## src/rtl/chess_pkg.sv

```systemverilog
// Shared chess definitions for the board store and the VGA board renderer.
//  piece_t     : 5-bit square code {colour, type, has_moved}
//  EMPTY..KING : piece type codes
//  board_t     : 64 squares, index = row*8 + col, row 0 = top of screen
//  START_POS   : standard opening position, nothing moved
//  bs_state_t  : board_state move-sequencer states
package chess_pkg;

  typedef struct packed {
    logic       colour;   // 0 white, 1 black
    logic [2:0] ptype;
    logic       moved;
  } piece_t;

  localparam logic [2:0] EMPTY  = 3'd0;
  localparam logic [2:0] PAWN   = 3'd1;
  localparam logic [2:0] KNIGHT = 3'd2;
  localparam logic [2:0] BISHOP = 3'd3;
  localparam logic [2:0] ROOK   = 3'd4;
  localparam logic [2:0] QUEEN  = 3'd5;
  localparam logic [2:0] KING   = 3'd6;

  typedef logic [5:0]   sq_idx_t;
  typedef piece_t [63:0] board_t;

  typedef enum logic [2:0] {
    ST_IDLE,
    ST_CHECK,
    ST_ERR,
    ST_WAITVB,
    ST_COMMIT
  } bs_state_t;

  function automatic logic [2:0] back_rank(input logic [2:0] col);
    case (col)
      3'd0, 3'd7: back_rank = ROOK;
      3'd1, 3'd6: back_rank = KNIGHT;
      3'd2, 3'd5: back_rank = BISHOP;
      3'd3:       back_rank = QUEEN;
      default:    back_rank = KING;
    endcase
  endfunction

  function automatic board_t start_position();
    board_t b;
    b = '0;
    for (int c = 0; c < 8; c++) begin
      b[c]      = piece_t'{colour: 1'b1, ptype: back_rank(c[2:0]), moved: 1'b0};
      b[8 + c]  = piece_t'{colour: 1'b1, ptype: PAWN,              moved: 1'b0};
      b[48 + c] = piece_t'{colour: 1'b0, ptype: PAWN,              moved: 1'b0};
      b[56 + c] = piece_t'{colour: 1'b0, ptype: back_rank(c[2:0]), moved: 1'b0};
    end
    return b;
  endfunction

  localparam board_t START_POS = start_position();

endpackage

```

## src/rtl/vblank_sync.sv

```systemverilog
// Brings the VGA vsync (active low, vgaclk domain) into clk and flags the
// start of vertical blanking.
//  clk          in  system clock
//  reset        in  async, active-high; flops preset to 1 (vsync idle level)
//  vsync        in  active-low vsync
//  vblank_start out 1-cycle pulse on a synchronized falling edge of vsync
module vblank_sync #(
  parameter int SYNC_STAGES = 2
) (
  input  logic clk,
  input  logic reset,
  input  logic vsync,
  output logic vblank_start
);

  logic [SYNC_STAGES-1:0] sync_q;
  logic                   last_q;

  always_ff @(posedge clk or posedge reset) begin
    if (reset) begin
      sync_q <= '1;
      last_q <= 1'b1;
    end else begin
      sync_q <= {sync_q[SYNC_STAGES-2:0], vsync};
      last_q <= sync_q[SYNC_STAGES-1];
    end
  end

  // Both terms are flops, so the pulse is glitch-free.
  assign vblank_start = last_q & ~sync_q[SYNC_STAGES-1];

endmodule

```

## src/rtl/board_state.sv

```systemverilog
// Authoritative 8x8 board store feeding the VGA renderer. Takes one move at
// a time over valid/ready and commits it at the start of vblank so a frame
// never shows a half-applied move.
//  clk, reset           clock, async active-high reset (loads start position)
//  new_game             sync pulse: reload start position, drop pending move
//  vsync                active-low vsync from vgaController
//  move_valid/ready     move handshake
//  move_from, move_to   square indices, row*8+col
//  move_done, move_err  1-cycle result pulses
//  captured             previous code of move_to, valid with move_done
//  board_flat           all squares, square idx at [idx*5 +: 5]
module board_state
  import chess_pkg::*;
#(
  parameter int SYNC_STAGES = 2,
  parameter bit WAIT_VBLANK = 1'b1
) (
  input  logic         clk,
  input  logic         reset,
  input  logic         new_game,
  input  logic         vsync,
  input  logic         move_valid,
  output logic         move_ready,
  input  logic [5:0]   move_from,
  input  logic [5:0]   move_to,
  output logic         move_done,
  output logic         move_err,
  output logic [4:0]   captured,
  output logic [319:0] board_flat
);

  board_t    board;
  bs_state_t state;
  sq_idx_t   from_q, to_q;
  piece_t    piece_q;
  piece_t    placed;
  logic      bad_move;
  logic      vblank_start;

  vblank_sync #(.SYNC_STAGES(SYNC_STAGES)) u_vblank_sync (
    .clk          (clk),
    .reset        (reset),
    .vsync        (vsync),
    .vblank_start (vblank_start)
  );

  assign move_ready = (state == ST_IDLE) & ~new_game;
  assign board_flat = board;

  assign bad_move = (piece_q.ptype == EMPTY) | (from_q == to_q);

  // Piece as it lands: marked moved, pawns reaching the far rank become queens.
  always_comb begin
    placed       = piece_q;
    placed.moved = 1'b1;
    if (piece_q.ptype == PAWN &&
        ((!piece_q.colour && to_q[5:3] == 3'd0) ||
         ( piece_q.colour && to_q[5:3] == 3'd7)))
      placed.ptype = QUEEN;
  end

  always_ff @(posedge clk or posedge reset) begin
    if (reset) begin
      board     <= START_POS;
      state     <= ST_IDLE;
      move_done <= 1'b0;
      move_err  <= 1'b0;
      captured  <= '0;
      from_q    <= '0;
      to_q      <= '0;
      piece_q   <= '0;
    end else begin
      move_done <= 1'b0;
      move_err  <= 1'b0;
      if (new_game) begin
        // Wins over everything, including a commit on this same edge.
        board <= START_POS;
        state <= ST_IDLE;
      end else begin
        case (state)
          ST_IDLE: begin
            if (move_valid) begin
              from_q  <= move_from;
              to_q    <= move_to;
              piece_q <= board[move_from];
              state   <= ST_CHECK;
            end
          end
          ST_CHECK: begin
            if (bad_move)         state <= ST_ERR;
            else if (WAIT_VBLANK) state <= ST_WAITVB;
            else                  state <= ST_COMMIT;
          end
          ST_ERR: begin
            move_err <= 1'b1;
            state    <= ST_IDLE;
          end
          ST_WAITVB: begin
            // Only edges seen here count; earlier ones belong to the old frame.
            if (vblank_start) state <= ST_COMMIT;
          end
          ST_COMMIT: begin
            board[to_q]   <= placed;
            board[from_q] <= '0;
            captured      <= board[to_q];
            move_done     <= 1'b1;
            state         <= ST_IDLE;
          end
          default: state <= ST_IDLE;
        endcase
      end
    end
  end

endmodule

```

## config.mk

```make
export PLATFORM = asap7
export DESIGN_NAME = board_state
export DESIGN_NICKNAME = d
export VERILOG_FILES = /design/src/rtl/chess_pkg.sv /design/src/rtl/vblank_sync.sv /design/src/rtl/board_state.sv
export SDC_FILE = /design/constraint.sdc
export NUM_CORES = 1
export LEC_CHECK = 0
export ABC_AREA = 1
export BUFFER_PORTS_ARGS = -buffer_cell BUFx2_ASAP7_75t_R
export CAP_MARGIN = 20
export CORE_UTILIZATION = 60
export CORNER = WC
export DETAILED_ROUTE_END_ITERATION = 10
export PLACE_DENSITY = 0.92
export SLEW_MARGIN = 20
export SYNTH_ARGS = -nofsm -noshare
export SYNTH_HDL_FRONTEND = slang
export SYNTH_SLANG_ARGS = --single-unit
```

## constraint.sdc

```tcl
# times in ps, capacitances in fF
create_clock -name clk -period 4940 [get_ports clk]
set_input_delay 247 -clock clk [delete_from_list [all_inputs] [get_ports clk]]
set_output_delay 247 -clock clk [all_outputs]
set_load 3 [all_outputs]
```

# --- Yosys cells after proc, flatten, opt, wreduce, memory -nomap -nowiden ---
# Cells that the tools add are included.
# Widths: inputs -> output; s select.
word_totals:
  register_bits: 349
  in_bits: 17
  out_inout_bits: 328
classes:
  magnitude_cmp: 5
  n_eq_ne: 9
  muxes: 21
  n_bitwise: 7
  reduce_logical: 14
op_table:
  columns: ["op", "n"]
  rows:
  - ["$mux 320", 2]
  - ["$and 320x320->320", 1]
  - ["$bwmux 320", 1]
  - ["$not 320->320", 1]
  - ["$bmux 5 s6", 2]
  - ["$demux 5 s6", 2]
  - ["$lt 6x7->1 const B", 3]
  - ["$mux 5", 4]
  - ["$ge 6x1->1 const B", 2]
  - ["$mux 3", 4]
  - ["$logic_not 3->1", 3]
  - ["$pmux 3 s3", 1]
  - ["$eq 3x1->1 const B", 2]
  - ["$eq 3x2->1 const B", 2]
  - ["$eq 3x3->1 const B", 2]
  - ["$eq 6x6->1", 1]
  - ["$logic_and 1x1->1", 5]
  - ["$mux 1", 5]
  - ["$reduce_and 2->1", 2]
  - ["$ne 3x2->1 const B", 1]
  - ["$ne 3x3->1 const B", 1]
  - ["$reduce_and 3->1", 1]
  - ["$and 1x1->1", 2]
  - ["$not 1->1", 2]
  - ["other kinds (4)", 4]

# --- Depth between registers and ports, before layout ---
# Gate-level depths: netlist (run 1).
depth:
  word_depth: 9
  ltp_mapped: 11

# --- Cells and area by module ---
# Synthesis (run 1) repeated with hierarchy kept, for this count alone.
unflattened:
  hier_cells: 3108
  area_unflattened_um2: 376.004
modules_own_cells:
  columns: ["mod", "instances", "cells_per_inst", "area_per_inst_um2", "seq_area_each_um2"]
  rows:
  - ["board_state", 1, 3100, 374.502, 131.162]
  - ["vblank_sync", 1, 8, 1.502, 1.137]

# --- Least setup slack after synthesis (run 1) ---
# No wires, ideal clock.
synth_timing:
  path_type: "input to output"
  startpoint: "in new_game"
  endpoint: "out move_ready"
  t_arrival_ps: 424.3
  required_time_ps: 4693.0
  setup_slack_ps: 4268.7
  path_stages: 4
  path_cell_list: "BUFx2 -> NOR2x1 -> AND3x1 -> BUFx2"
synth_between:
  elab_chain_len: 2
synth_rtl:
  columns: ["item", "line_no", "rtl"]
  rows:
  - ["start: declaration", "board_state.sv:20", "input logic new_game,"]
  - ["$not 1->1 (no source line)", null, null]
  - ["$and 1x1->1", "board_state.sv:47", "assign move_ready = (state == ST_IDLE) & ~new_game;"]
  - ["end: declaration", "board_state.sv:23", "output logic move_ready,"]
# No other way between the ends.

# --- Worst setup path after layout (run 1) ---
layout_timing:
  startpoint: "reg to_q[2]"
  endpoint: "reg board, in the netlist board_flat[28]"
layout_between:
  elab_chain_len: 8
layout_rtl:
  columns: ["item", "line_no", "rtl"]
  rows:
  - ["start: declaration", "board_state.sv:34", "sq_idx_t from_q, to_q;"]
  - ["start signal: assignment", "board_state.sv:84", "to_q <= move_to;"]
  - ["$lt 6x7->1 (not written as such) or $ge 6x1->1 (tied branches)", "board_state.sv:103", "board[to_q] <= placed;"]
  - ["$logic_and 1x1->1 (not written as such)", "board_state.sv:103", null]
  - ["$mux 5 (not written as such)", "board_state.sv:103", null]
  - ["$demux 5 s6 *", "board_state.sv:103", null]
  - ["$bwmux 320 *", "board_state.sv:103", null]
  - ["$and 320x320->320 (no source line) *", null, null]
  - ["$mux 320 *", "board_state.sv:80", "case (state)"]
  - ["$mux 320 *", "board_state.sv:75", "if (new_game) begin"]
  - ["end signal: indexed assignment", "board_state.sv:103", null]
  - ["end: declaration", "board_state.sv:32", "board_t board;"]
# Mark *: on every way between the ends. The rest lies on a longest branch, timed or not. The select of a mux whose other input is x is not followed.
# A chain may end at the register's enable or synchronous reset.

==> metrics.md, run 1 <==
| Metric | Value |
|---|---|
| Status | `finished clean` |
| M4 wire len | `2710 um` |
| Nets | `3617` |
| Via density | `8.44` |
| GR Overflow Total | `0` |
| GP Congestion | `0.647` |
| DRT iter0 DRCs | `roughly 1000` |
| TritonCTS Buffers | `21` |
| Syn Area/Cell | `about 0.12 um^2` |
| Synth cell types | `36` |
| Area growth syn-to-layout | `9.77%` |
| CTS resizes | `0` |
| Core box area | `624 um^2` |
| Xor and xnor area share after synthesis | `less than 1%` |
| Slew Viols, Final | `0` |
| Fillers | `3210` |
| Post-route DRC | `0` |
| Worst slew pin tran | `289 ps` |
| Largest family of logic cells by synthesized area | `compound AO/OA/AOI/OAI gates` |
| Most frequent cells in the layout | `INVx1, NAND2x1, AO21x1, BUFx2` |
| Simple-gate portion of the synthesized area | `18.3%` |
| Final worst setup slack | `4128 ps` |
| Tot Pwr | `0.251 mW` |
| Placement Rows | `92` |
| Number of synthesized register bits | `349` |
| Cell taking the most area after synthesis | `DFFASRHQNx1` |
| Uppermost layer routed | `M7` |
| Root buf cell | `BUFx8` |
| DR vias | `32500` |
| Synth top area cells | `DFFASRHQNx1, NAND2x1, AO21x1, OA21x2, AOI21x1` |
| Pre-antenna DRT Iters | `5` |
| Wl on M2 | `about 3000 um` |
| Reg2reg path depth | `8` |
| M3 wire length | `between 5000 and 6000 um` |
| CP Launch Type | `flip-flop` |
| Vias in the first global route | `27200` |
| Post-Syn Instances | `around 3100` |
| Fin Setup TNS | `0 ps` |
| Clock Latency Late Sink | `138 ps` |
| Clock sinks | `349` |
| Final cycle utilization of the critical path | `16.4%` |
| GRT Overall Usage | `18.6%` |
| Area occupied by multi-input gates | `204 um^2` |
| Max Buffers Root-to-Sink | `3` |
| Hold Buf Count CTS | `0` |
| Seq/Total Area, Yosys | `34.8%` |
| Slew HR | `9.58%` |
| # diodes | `0` |
| Leading cell type in the layout, fill and taps excluded | `INVx1` |
| First-pass GRT wire length | `roughly 17000 um` |
| Fmax | `1230 MHz` |
| VDD IR max | `429 uV` |
| HP Class | `flip-flop to flip-flop` |
| Leakage power | `approximately 5000 nW` |
| CTS tree | `built` |
| Max Cap Violations | `0` |
| Cell Area, Synth | `381 um^2` |
| Crit. End Element | `flip-flop` |
| DIE HEIGHT | `around 27 um` |
| H-tree depth | `1` |
| FF/Latch Area | `132 um^2` |
| YS warnings | `1` |
| Min cycle time layout | `812 ps` |
| RSZ-0062 raised after global routing | `no` |
| Hold depth | `1` |
| Worst slack, placed | `4082 ps` |
| Die ar. | `739 um^2` |
| CP Class | `flip-flop to flip-flop` |
| Yosys top cell area share | `between 30% and 40%` |
| Post-CTS Setup Inserts | `0` |
| Non-Filler Instances | `3846` |
| CP Max Fanout | `46` |
| Inst Count DP | `3802` |
| Critical Path AT | `907 ps` |
| Cell Pwr Density | `601 nW/um^2` |
| Routed WL | `11800 um` |
| Initial Util | `61.0%` |
| Largest net degree at the start of global routing | `96` |
| # setup viols final | `0` |
| Antenna Violating Nets Remaining | `0` |
| Die X | `between 20 and 30 um` |
| Compound-Gate Fraction of Synth Area | `between 30% and 40%` |
| I/O pins | `345` |
| Buffers added on ports | `between 300 and 400` |
| Fraction of layout cells with a size suffix above 1 | `28.3%` |
| Post-synthesis adder-cell area fraction | `0%` |
| Average wire per standard cell | `about 3.1 um` |
| Final Hold Fails | `0` |
| Setup Skew | `around 15 ps` |
| Clock slew seen by the registers of the worst setup and hold paths | `26 ps` |
| Hpwl dp | `8400 um` |
| Req. time, crit path | `between 5000 and 6000 ps` |
path summary, 6_finish.rpt:
path,start,endpoint,slack [ps]
min,u_vblank_sync.sync_q[0],u_vblank_sync.sync_q[1],60
min reg2reg,u_vblank_sync.sync_q[0],u_vblank_sync.sync_q[1],60
max reg2reg,to_q[2],board_flat[28],4128
max in group asynchronous,reset,u_vblank_sync.sync_q[0],4357
min in group asynchronous,reset,board_flat[95],152
max,to_q[2],board_flat[28],4128
power breakdown:
part | total (mW) | internal (mW) | leakage (nW) | switching [mW]
combinational | 0.137 | 0.0401 | 4000 | 0.0924
sequential | 0.0623 | 0.0559 | 714 | 0.00565
clock | 0.0521 | 0.0274 | 186 | 0.0245
cells in the mapped netlist, drive strengths merged:
master	instances
AOI21	200
OR2	1
AND3	57
NAND2	423
TIEHI	1
OA21	336
NOR3	8
AO21	411
INV	446
XNOR2	2
OA211	91
AND2	133
AO22	5
DFFASRHQN	349
BUF	308
AO221	20
OR4	1
OR3	10
NOR2	138
AOI22	29
AOI211	27
AO32	12
OAI21	131
XOR2	1
final cells by class:
cell class	count	share of cell area [%]
multi-input cells	2036	48.7
well taps	231	1.61
tie cells	349	3.65
clock buffers	30	1.91
clock inverters	8	0.206
inverters	446	4.83
repair buffers	397	7.40
flip-flops and latches	349	31.7
critical path, stage by stage (launching register included):
cell	delay, ps
DFFASRHQNx1	94
BUFx6f	67
INVx4	135
AND3x1	141
BUFx2	109
NAND2x1	77
AO21x1	48
AO21x1	39
OAI21x1	14
cells by family (layout without fill, tap and decap cells):
group                  after synthesis  after routing
XOR/XNOR                             3              3
AO/OA/AOI/OAI                     1262           1262
buffers and inverters              754            881
AND/OR/NAND/NOR                    771            771
flip-flops                         349            349
other                                1            349
metrics by stage:
| step | hold slack (ps) | util, % | area (um^2) |
|---|---|---|---|
| 6_report | 59.9 | 67.0 | 418 |
| 3_3_place_gp | 67.2 | 65.3 | 407 |
| 5_1_grt | 67.4 | 67.0 | 418 |
| 4_1_cts | 62.7 | 66.8 | 417 |
| 3_5_place_dp | 69.0 | 65.4 | 408 |
| 2_1_floorplan | 67.2 | - | 396 |
state kept, by name, summed over array words and instances (netlist names):
name	cells
move_done	1
piece_q	4
board_flat	320
to_q	6
from_q	6
move_err	1
u_vblank_sync.sync_q	2
u_vblank_sync.last_q	1
captured	5
state	3
per-layer routing:
layer / up-vias / global-route usage, %
M7: - / 0.0909
M6: 2 / 0.0252
M5: 17 / 5.11
M4: 568 / 8.05
M3: 4359 / 36.7
M2: 16700 / 41.6
M1: 10800 / -
(Power assumes the default switching activity.)
==> inputs of run 2 (changes only) <==
==> constraint.sdc (replaced) <==
# times in ps, capacitances in fF
create_clock -name clk -period 760 [get_ports clk]
set_input_delay 38 -clock clk [delete_from_list [all_inputs] [get_ports clk]]
set_output_delay 38 -clock clk [all_outputs]
set_load 3 [all_outputs]
==> run 2 against run 1 <==
Clock-buffer cell count down 1. First-iteration DRC count down 23%. Highest routed layer is now M6. Critical path depth up 1. Combinational power rose to 6.4 times the previous value. Maximum frequency up 31%. Clock power rose to 6.1 times the previous value. Sequential power rose to 6.5 times the previous value. Non-clock buffer count up 37. Global-route usage up 0.16 points.
==> metrics.md, run 2 (same netlist as run 1, synthesis figures left out) <==
| Metric | Value |
|---|---|
| Slew Viols, Final | `0 (unchanged)` |
| Crit. End Element | `flip-flop (unchanged)` |
| Critical Path AT | `719 ps (was 907 ps)` |
| Average wire per standard cell | `3.06 um (was 3.07 um)` |
| # diodes | `0 (unchanged)` |
| CP Launch Type | `flip-flop (unchanged)` |
| # setup viols final | `0 (unchanged)` |
| Fraction of layout cells with a size suffix above 1 | `29.0% (was 28.3%)` |
| CTS tree | `built (unchanged)` |
| Leakage power | `4940 nW (was 4900 nW)` |
| Root buf cell | `BUFx8 (unchanged)` |
| Antenna Violating Nets Remaining | `0 (unchanged)` |
| RSZ-0062 raised after global routing | `no (unchanged)` |
| Final Hold Fails | `0 (unchanged)` |
| DR vias | `32700 (was 32500)` |
| Clock slew seen by the registers of the worst setup and hold paths | `24 ps (was 26 ps)` |
| Fin Setup TNS | `0 ps (unchanged)` |
| Core box area | `624 um^2 (unchanged)` |
| Worst hold slack | `11.2 ps (was 59.9 ps)` |
| Tot Pwr | `1.59 mW (was 0.251 mW)` |
| Gate power share | `54.8% (was 54.4%)` |
| Pre-antenna DRT Iters | `4 (was 5)` |
| Routed WL | `11900 um (was 11800 um)` |
| M3 wire length | `5650 um (was 5520 um)` |
| Flop pwr share | `25.3% (was 24.8%)` |
| Via density | `8.43 (was 8.44)` |
| M4 wire len | `2750 um (was 2710 um)` |
| DIE HEIGHT | `27.2 um (unchanged)` |
| Most frequent cells in the layout | `INVx1, NAND2x1, AO21x1, BUFx2 (unchanged)` |
| Min cycle time layout | `620 ps (was 812 ps)` |
| Die X | `27.2 um (unchanged)` |
| Buffers added on ports | `344 (unchanged)` |
| Switching pwr | `0.795 mW (was 0.123 mW)` |
| I/O pins | `345 (unchanged)` |
| Max Cap Violations | `0 (unchanged)` |
| Max Buffers Root-to-Sink | `3 (unchanged)` |
| GRT Overall Usage | `18.7% (was 18.6%)` |
| Fmax | `1610 MHz (was 1230 MHz)` |
| Largest net degree at the start of global routing | `94 (was 96)` |
| GP Congestion | `0.649 (was 0.647)` |
| Clock sinks | `349 (unchanged)` |
| Nets | `3654 (was 3617)` |
| Wl on M2 | `2970 um (was 2980 um)` |
| Initial Util | `61.0% (unchanged)` |
| Req. time, crit path | `858 ps (was 5035 ps)` |
| Placement Rows | `92 (unchanged)` |
| HP Class | `input pin to flip-flop (was flip-flop to flip-flop)` |
| Final worst setup slack | `140 ps (was 4128 ps)` |
| Hold Startpoint | `vsync (was u_vblank_sync.sync_q[0])` |
| Worst r2r src | `state[2] (was to_q[2])` |
| Die ar. | `739 um^2 (unchanged)` |
| Fillers | `3215 (was 3210)` |
| Worst slew pin tran | `256 ps (was 289 ps)` |
| Setup Skew | `14.2 ps (was 14.8 ps)` |
| Vias in the first global route | `27500 (was 27200)` |
| Hpwl dp | `8420 um (was 8400 um)` |
| Max reg flops | `320 (unchanged)` |
| VDD IR max | `3070 uV (was 429 uV)` |
| Crit path from | `state[2] (was to_q[2])` |
| Cell Pwr Density | `3790 nW/um^2 (was 601 nW/um^2)` |
| Final cycle utilization of the critical path | `81.6% (was 16.4%)` |
| Area growth syn-to-layout | `10.3% (was 9.77%)` |
| Post-route DRC | `0 (unchanged)` |
| Slew HR | `20.0% (was 9.58%)` |
| Int Power | `0.793 mW (was 0.123 mW)` |
| GR Overflow Total | `0 (unchanged)` |
| First-pass GRT wire length | `17000 um (was 16800 um)` |
| CP Class | `flip-flop to flip-flop (unchanged)` |
| Leading cell type in the layout, fill and taps excluded | `INVx1 (unchanged)` |
| CP Max Fanout | `41 (was 46)` |
| Sw frac | `49.9% (was 48.9%)` |
| H-tree depth | `1 (unchanged)` |
| TritonCTS Buffers | `21 (unchanged)` |
| Clock network power share | `19.9% (was 20.8%)` |
| Status | `finished clean (unchanged)` |
| DRT iter0 DRCs | `805 (was 1049)` |
| Clock Latency Late Sink | `136 ps (was 138 ps)` |
| Worst slack, placed | `146 ps (was 4082 ps)` |
## run 2: changes by cell type in the layout (fill, tap and decap cells not counted), moves of 2 or more
cell and delta:
BUFx10 -3, INVx3 +2, BUFx8 -2, BUFx6f -3, INVx5 -2, INVx8 -2, BUFx2 +36, BUFx3 +5
BUFx4f -3, BUFx5 +6
## run 2: area by class of cell
| type | instances | area (um^2) | area share (%) |
|---|---|---|---|
| Tie cell | 349 | 15.3 | 3.64 |
| Timing Repair Buffer | 434 | 33.7 | 8.02 |
| Clock buffer | 29 | 7.35 | 1.75 |
| Tap cell | 231 | 6.74 | 1.60 |
| Sequential cell | 349 | 132 | 31.5 |
| Inverter | 446 | 20.3 | 4.84 |
| Clock inverter | 7 | 0.583 | 0.139 |
| Multi-Input combinational cell | 2036 | 204 | 48.5 |
## run 2: stage by stage
stage                     utilization [%]  std cells  instance area, um^2
after detailed placement             65.5       3808                  408
after global placement               65.5       3808                  408
after CTS                            67.2       3879                  419
after global routing                 67.3       3881                  420
after floorplan                         -       3488                  396
final                                67.3       3881                  420
## run 2: what timing repair did
item                                    CTS  global route
endpoints found under the setup margin    0             0
setup buffers                             0             0
hold endpoints to repair                 66             0
hold buffers                             35             0
## run 2: power by group through the flow
stage               Sequential (mW)  Combinational [mW]  Clock [mW]
finish                        0.403               0.872       0.317
global route                  0.405               0.885       0.325
CTS                           0.402               0.838       0.312
detailed placement            0.409               0.831           0
global placement              0.407               0.825           0
floorplan                     0.399               0.697           0
## run 2: final timing paths
path,cells after the start,end,slack [ps]
max,9,board_flat[28],140
max in group asynchronous,5,board_flat[51],577
min in group asynchronous,5,board_flat[86],25
max reg2reg,9,board_flat[28],140
min reg2reg,1,u_vblank_sync.sync_q[1],68
min,5,u_vblank_sync.sync_q[0],11
## run 2: critical path: stages (launching register included)
cell         delay [ps]
DFFASRHQNx1          97
INVx2                21
AND3x1               53
BUFx3               117
NAND2x1              45
BUFx2                96
AO21x1               60
AO21x1               37
AO21x1               38
OAI21x1              15
## run 2: per-layer routing
layer	track usage (%)	share of wire (%)	up-vias
M1	-	-	10900
M2	41.6	25	17000
M3	37.7	48	4309
M4	8.15	23	524
M5	4.70	4.2	23
M6	0.0337	0.18	0
M7	0	0	-
==> inputs of run 3 (changes only) <==
==> constraint.sdc (replaced) <==
# times in ps, capacitances in fF
create_clock -name clk -period 620 [get_ports clk]
set_input_delay 31 -clock clk [delete_from_list [all_inputs] [get_ports clk]]
set_output_delay 31 -clock clk [all_outputs]
set_load 3 [all_outputs]
==> run 3 against run 2 <==
Flip-flop and latch count unchanged. Critical endpoint is now captured[0]. Non-clock buffer count is 32 higher. Largest power group unchanged. Via count shrank 0.16%. Clock power increased by 26%. Utilization increased by 0.54 points. Sequential share of layout area shrank 0.25 points. First-iteration DRC count rose by 17%. Combinational power grew 23%.
==> metrics.md, run 3 (same netlist as run 1, synthesis figures left out) <==
| Metric | Value |
|---|---|
| Most frequent cells in the layout | `INVx1, NAND2x1, BUFx2, AO21x1 (was INVx1, NAND2x1, AO21x1, BUFx2)` |
| Clock Latency Late Sink | `135 ps (was 136 ps)` |
| Average wire per standard cell | `3.00 um (was 3.06 um)` |
| Die X | `27.2 um (unchanged)` |
| Leakage power | `5000 nW (was 4940 nW)` |
| Post-route DRC | `0 (unchanged)` |
| Pre-antenna DRT Iters | `4 (unchanged)` |
| # diodes | `0 (unchanged)` |
| GP Congestion | `0.679 (was 0.649)` |
| Worst slew pin tran | `256 ps (about the same)` |
| Setup Skew | `12.9 ps (was 14.2 ps)` |
| Nets | `3686 (was 3654)` |
| CP Max Fanout | `43 (was 41)` |
| Clock sinks | `349 (unchanged)` |
| Status | `finished clean (unchanged)` |
| Via density | `8.34 (was 8.43)` |
| Largest net degree at the start of global routing | `74 (was 94)` |
| I/O pins | `345 (unchanged)` |
| Slew HR | `19.9% (was 20.0%)` |
| Fillers | `3293 (was 3215)` |
| Cell Pwr Density | `4650 nW/um^2 (was 3790 nW/um^2)` |
| # setup viols final | `0 (unchanged)` |
| H-tree depth | `1 (unchanged)` |
| Max Buffers Root-to-Sink | `3 (unchanged)` |
| Fraction of layout cells with a size suffix above 1 | `29.6% (was 29.0%)` |
| Hold Buf Count CTS | `38 (was 35)` |
| Fin Setup TNS | `0 ps (unchanged)` |
| Clock slew seen by the registers of the worst setup and hold paths | `25 ps (was 24 ps)` |
| Tot Pwr | `1.97 mW (was 1.59 mW)` |
| Root buf cell | `BUFx8 (unchanged)` |
| Die ar. | `739 um^2 (unchanged)` |
| GR Overflow Total | `0 (unchanged)` |
| DR vias | `32600 (was 32700)` |
| Slew Viols, Final | `0 (unchanged)` |
| Max reg flops | `320 (unchanged)` |
| Final cycle utilization of the critical path | `95.7% (was 81.6%)` |
| DRT iter0 DRCs | `945 (was 805)` |
| RSZ-0062 raised after global routing | `no (unchanged)` |
| Placement Rows | `92 (unchanged)` |
| DIE HEIGHT | `27.2 um (unchanged)` |
| Post-CTS Setup Inserts | `0 (unchanged)` |
| VDD IR max | `2960 uV (was 3070 uV)` |
| Initial Util | `61.0% (unchanged)` |
| Max Cap Violations | `0 (unchanged)` |
| Hpwl dp | `8550 um (was 8420 um)` |
| CP Class | `flip-flop to flip-flop (unchanged)` |
| TritonCTS Buffers | `21 (unchanged)` |
| Area growth syn-to-layout | `11.2% (was 10.3%)` |
| Critical Path AT | `689 ps (was 719 ps)` |
| Crit. End Element | `flip-flop (unchanged)` |
| Final Hold Fails | `0 (unchanged)` |
| CP Launch Type | `flip-flop (unchanged)` |
| Vias in the first global route | `27900 (was 27500)` |
| Buffers added on ports | `344 (unchanged)` |
| Fmax | `1690 MHz (was 1610 MHz)` |
| CTS tree | `built (unchanged)` |
| Req. time, crit path | `716 ps (was 858 ps)` |
| Routed WL | `11700 um (was 11900 um)` |
| Core box area | `624 um^2 (unchanged)` |
| HP Class | `input pin to asynchronous set/reset pin (was input pin to flip-flop)` |
| Antenna Violating Nets Remaining | `0 (unchanged)` |
| Leading cell type in the layout, fill and taps excluded | `INVx1 (unchanged)` |
| GRT Overall Usage | `18.6% (was 18.7%)` |
| Min cycle time layout | `593 ps (was 620 ps)` |
| First-pass GRT wire length | `16800 um (was 17000 um)` |
==> run 3: worst paths after layout <==
kind                                    startpoint                       to  slack (ps)  depth (start not counted)
max reg2reg                                to_q[0]              captured[0]          27                          9
min in group clk                      move_from[4]               piece_q[2]          13                          5
max in group asynchronous                    reset           board_flat[64]         465                          5
max                                        to_q[0]              captured[0]          27                          9
min                                          reset          board_flat[270]          11                          5
min reg2reg                u_vblank_sync.sync_q[0]  u_vblank_sync.sync_q[1]          67                          1
==> run 3: critical path: stages (launching register included) <==
cell and delay (ps):
DFFASRHQNx1 149, INVx11 67, BUFx5 97, NAND2x1 25, AO21x1 39, AOI21x1 21, OAI21x1 27, NAND2x1 38
NOR3x1 33, AOI21x1 21
==> run 3: per-stage QoR <==
stage | std cells | setup WS (ps) | cell area [um^2] | hold WS (ps) | util (%)
final | 3914 | 26.7 | 423 | 10.8 | 67.8
after global routing | 3914 | 22.4 | 423 | 7.77 | 67.8
after CTS | 3910 | 49.7 | 422 | 5.14 | 67.7
after detailed placement | 3835 | 56.1 | 411 | 38.3 | 65.9
after global placement | 3835 | 63.5 | 411 | 39.1 | 65.9
after floorplan | 3488 | 14.7 | 396 | 12.1 | -
==> run 3: per-layer routing <==
| metal | up-vias | GRT usage [%] | wire [um] |
|---|---|---|---|
| M1 | 10900 | - | - |
| M2 | 16900 | 41.0 | 2980 |
| M3 | 4233 | 37.1 | 5550 |
| M4 | 512 | 8.15 | 2670 |
| M5 | 14 | 4.94 | 515 |
| M6 | 6 | 0.135 | 21 |
| M7 | - | 0.205 | 13 |
==> run 3: area by class of cell <==
| type | count | area (um^2) | share of cell area (%) |
|---|---|---|---|
| Clock buffer | 29 | 7.58 | 1.79 |
| Clock inverter | 8 | 0.802 | 0.189 |
| Inverter | 446 | 20.3 | 4.80 |
| Multi-Input combinational cell | 2036 | 204 | 48.1 |
| Sequential cell | 349 | 132 | 31.3 |
| Tap cell | 231 | 6.74 | 1.59 |
| Tie cell | 349 | 15.3 | 3.61 |
| Timing Repair Buffer | 466 | 36.6 | 8.65 |
==> run 3: where the power goes <==
group / switching, mW / total (mW) / internal, mW
Clock: 0.194 / 0.400 / 0.206
Sequential: 0.0489 / 0.495 / 0.446
Combinational: 0.727 / 1.07 / 0.341
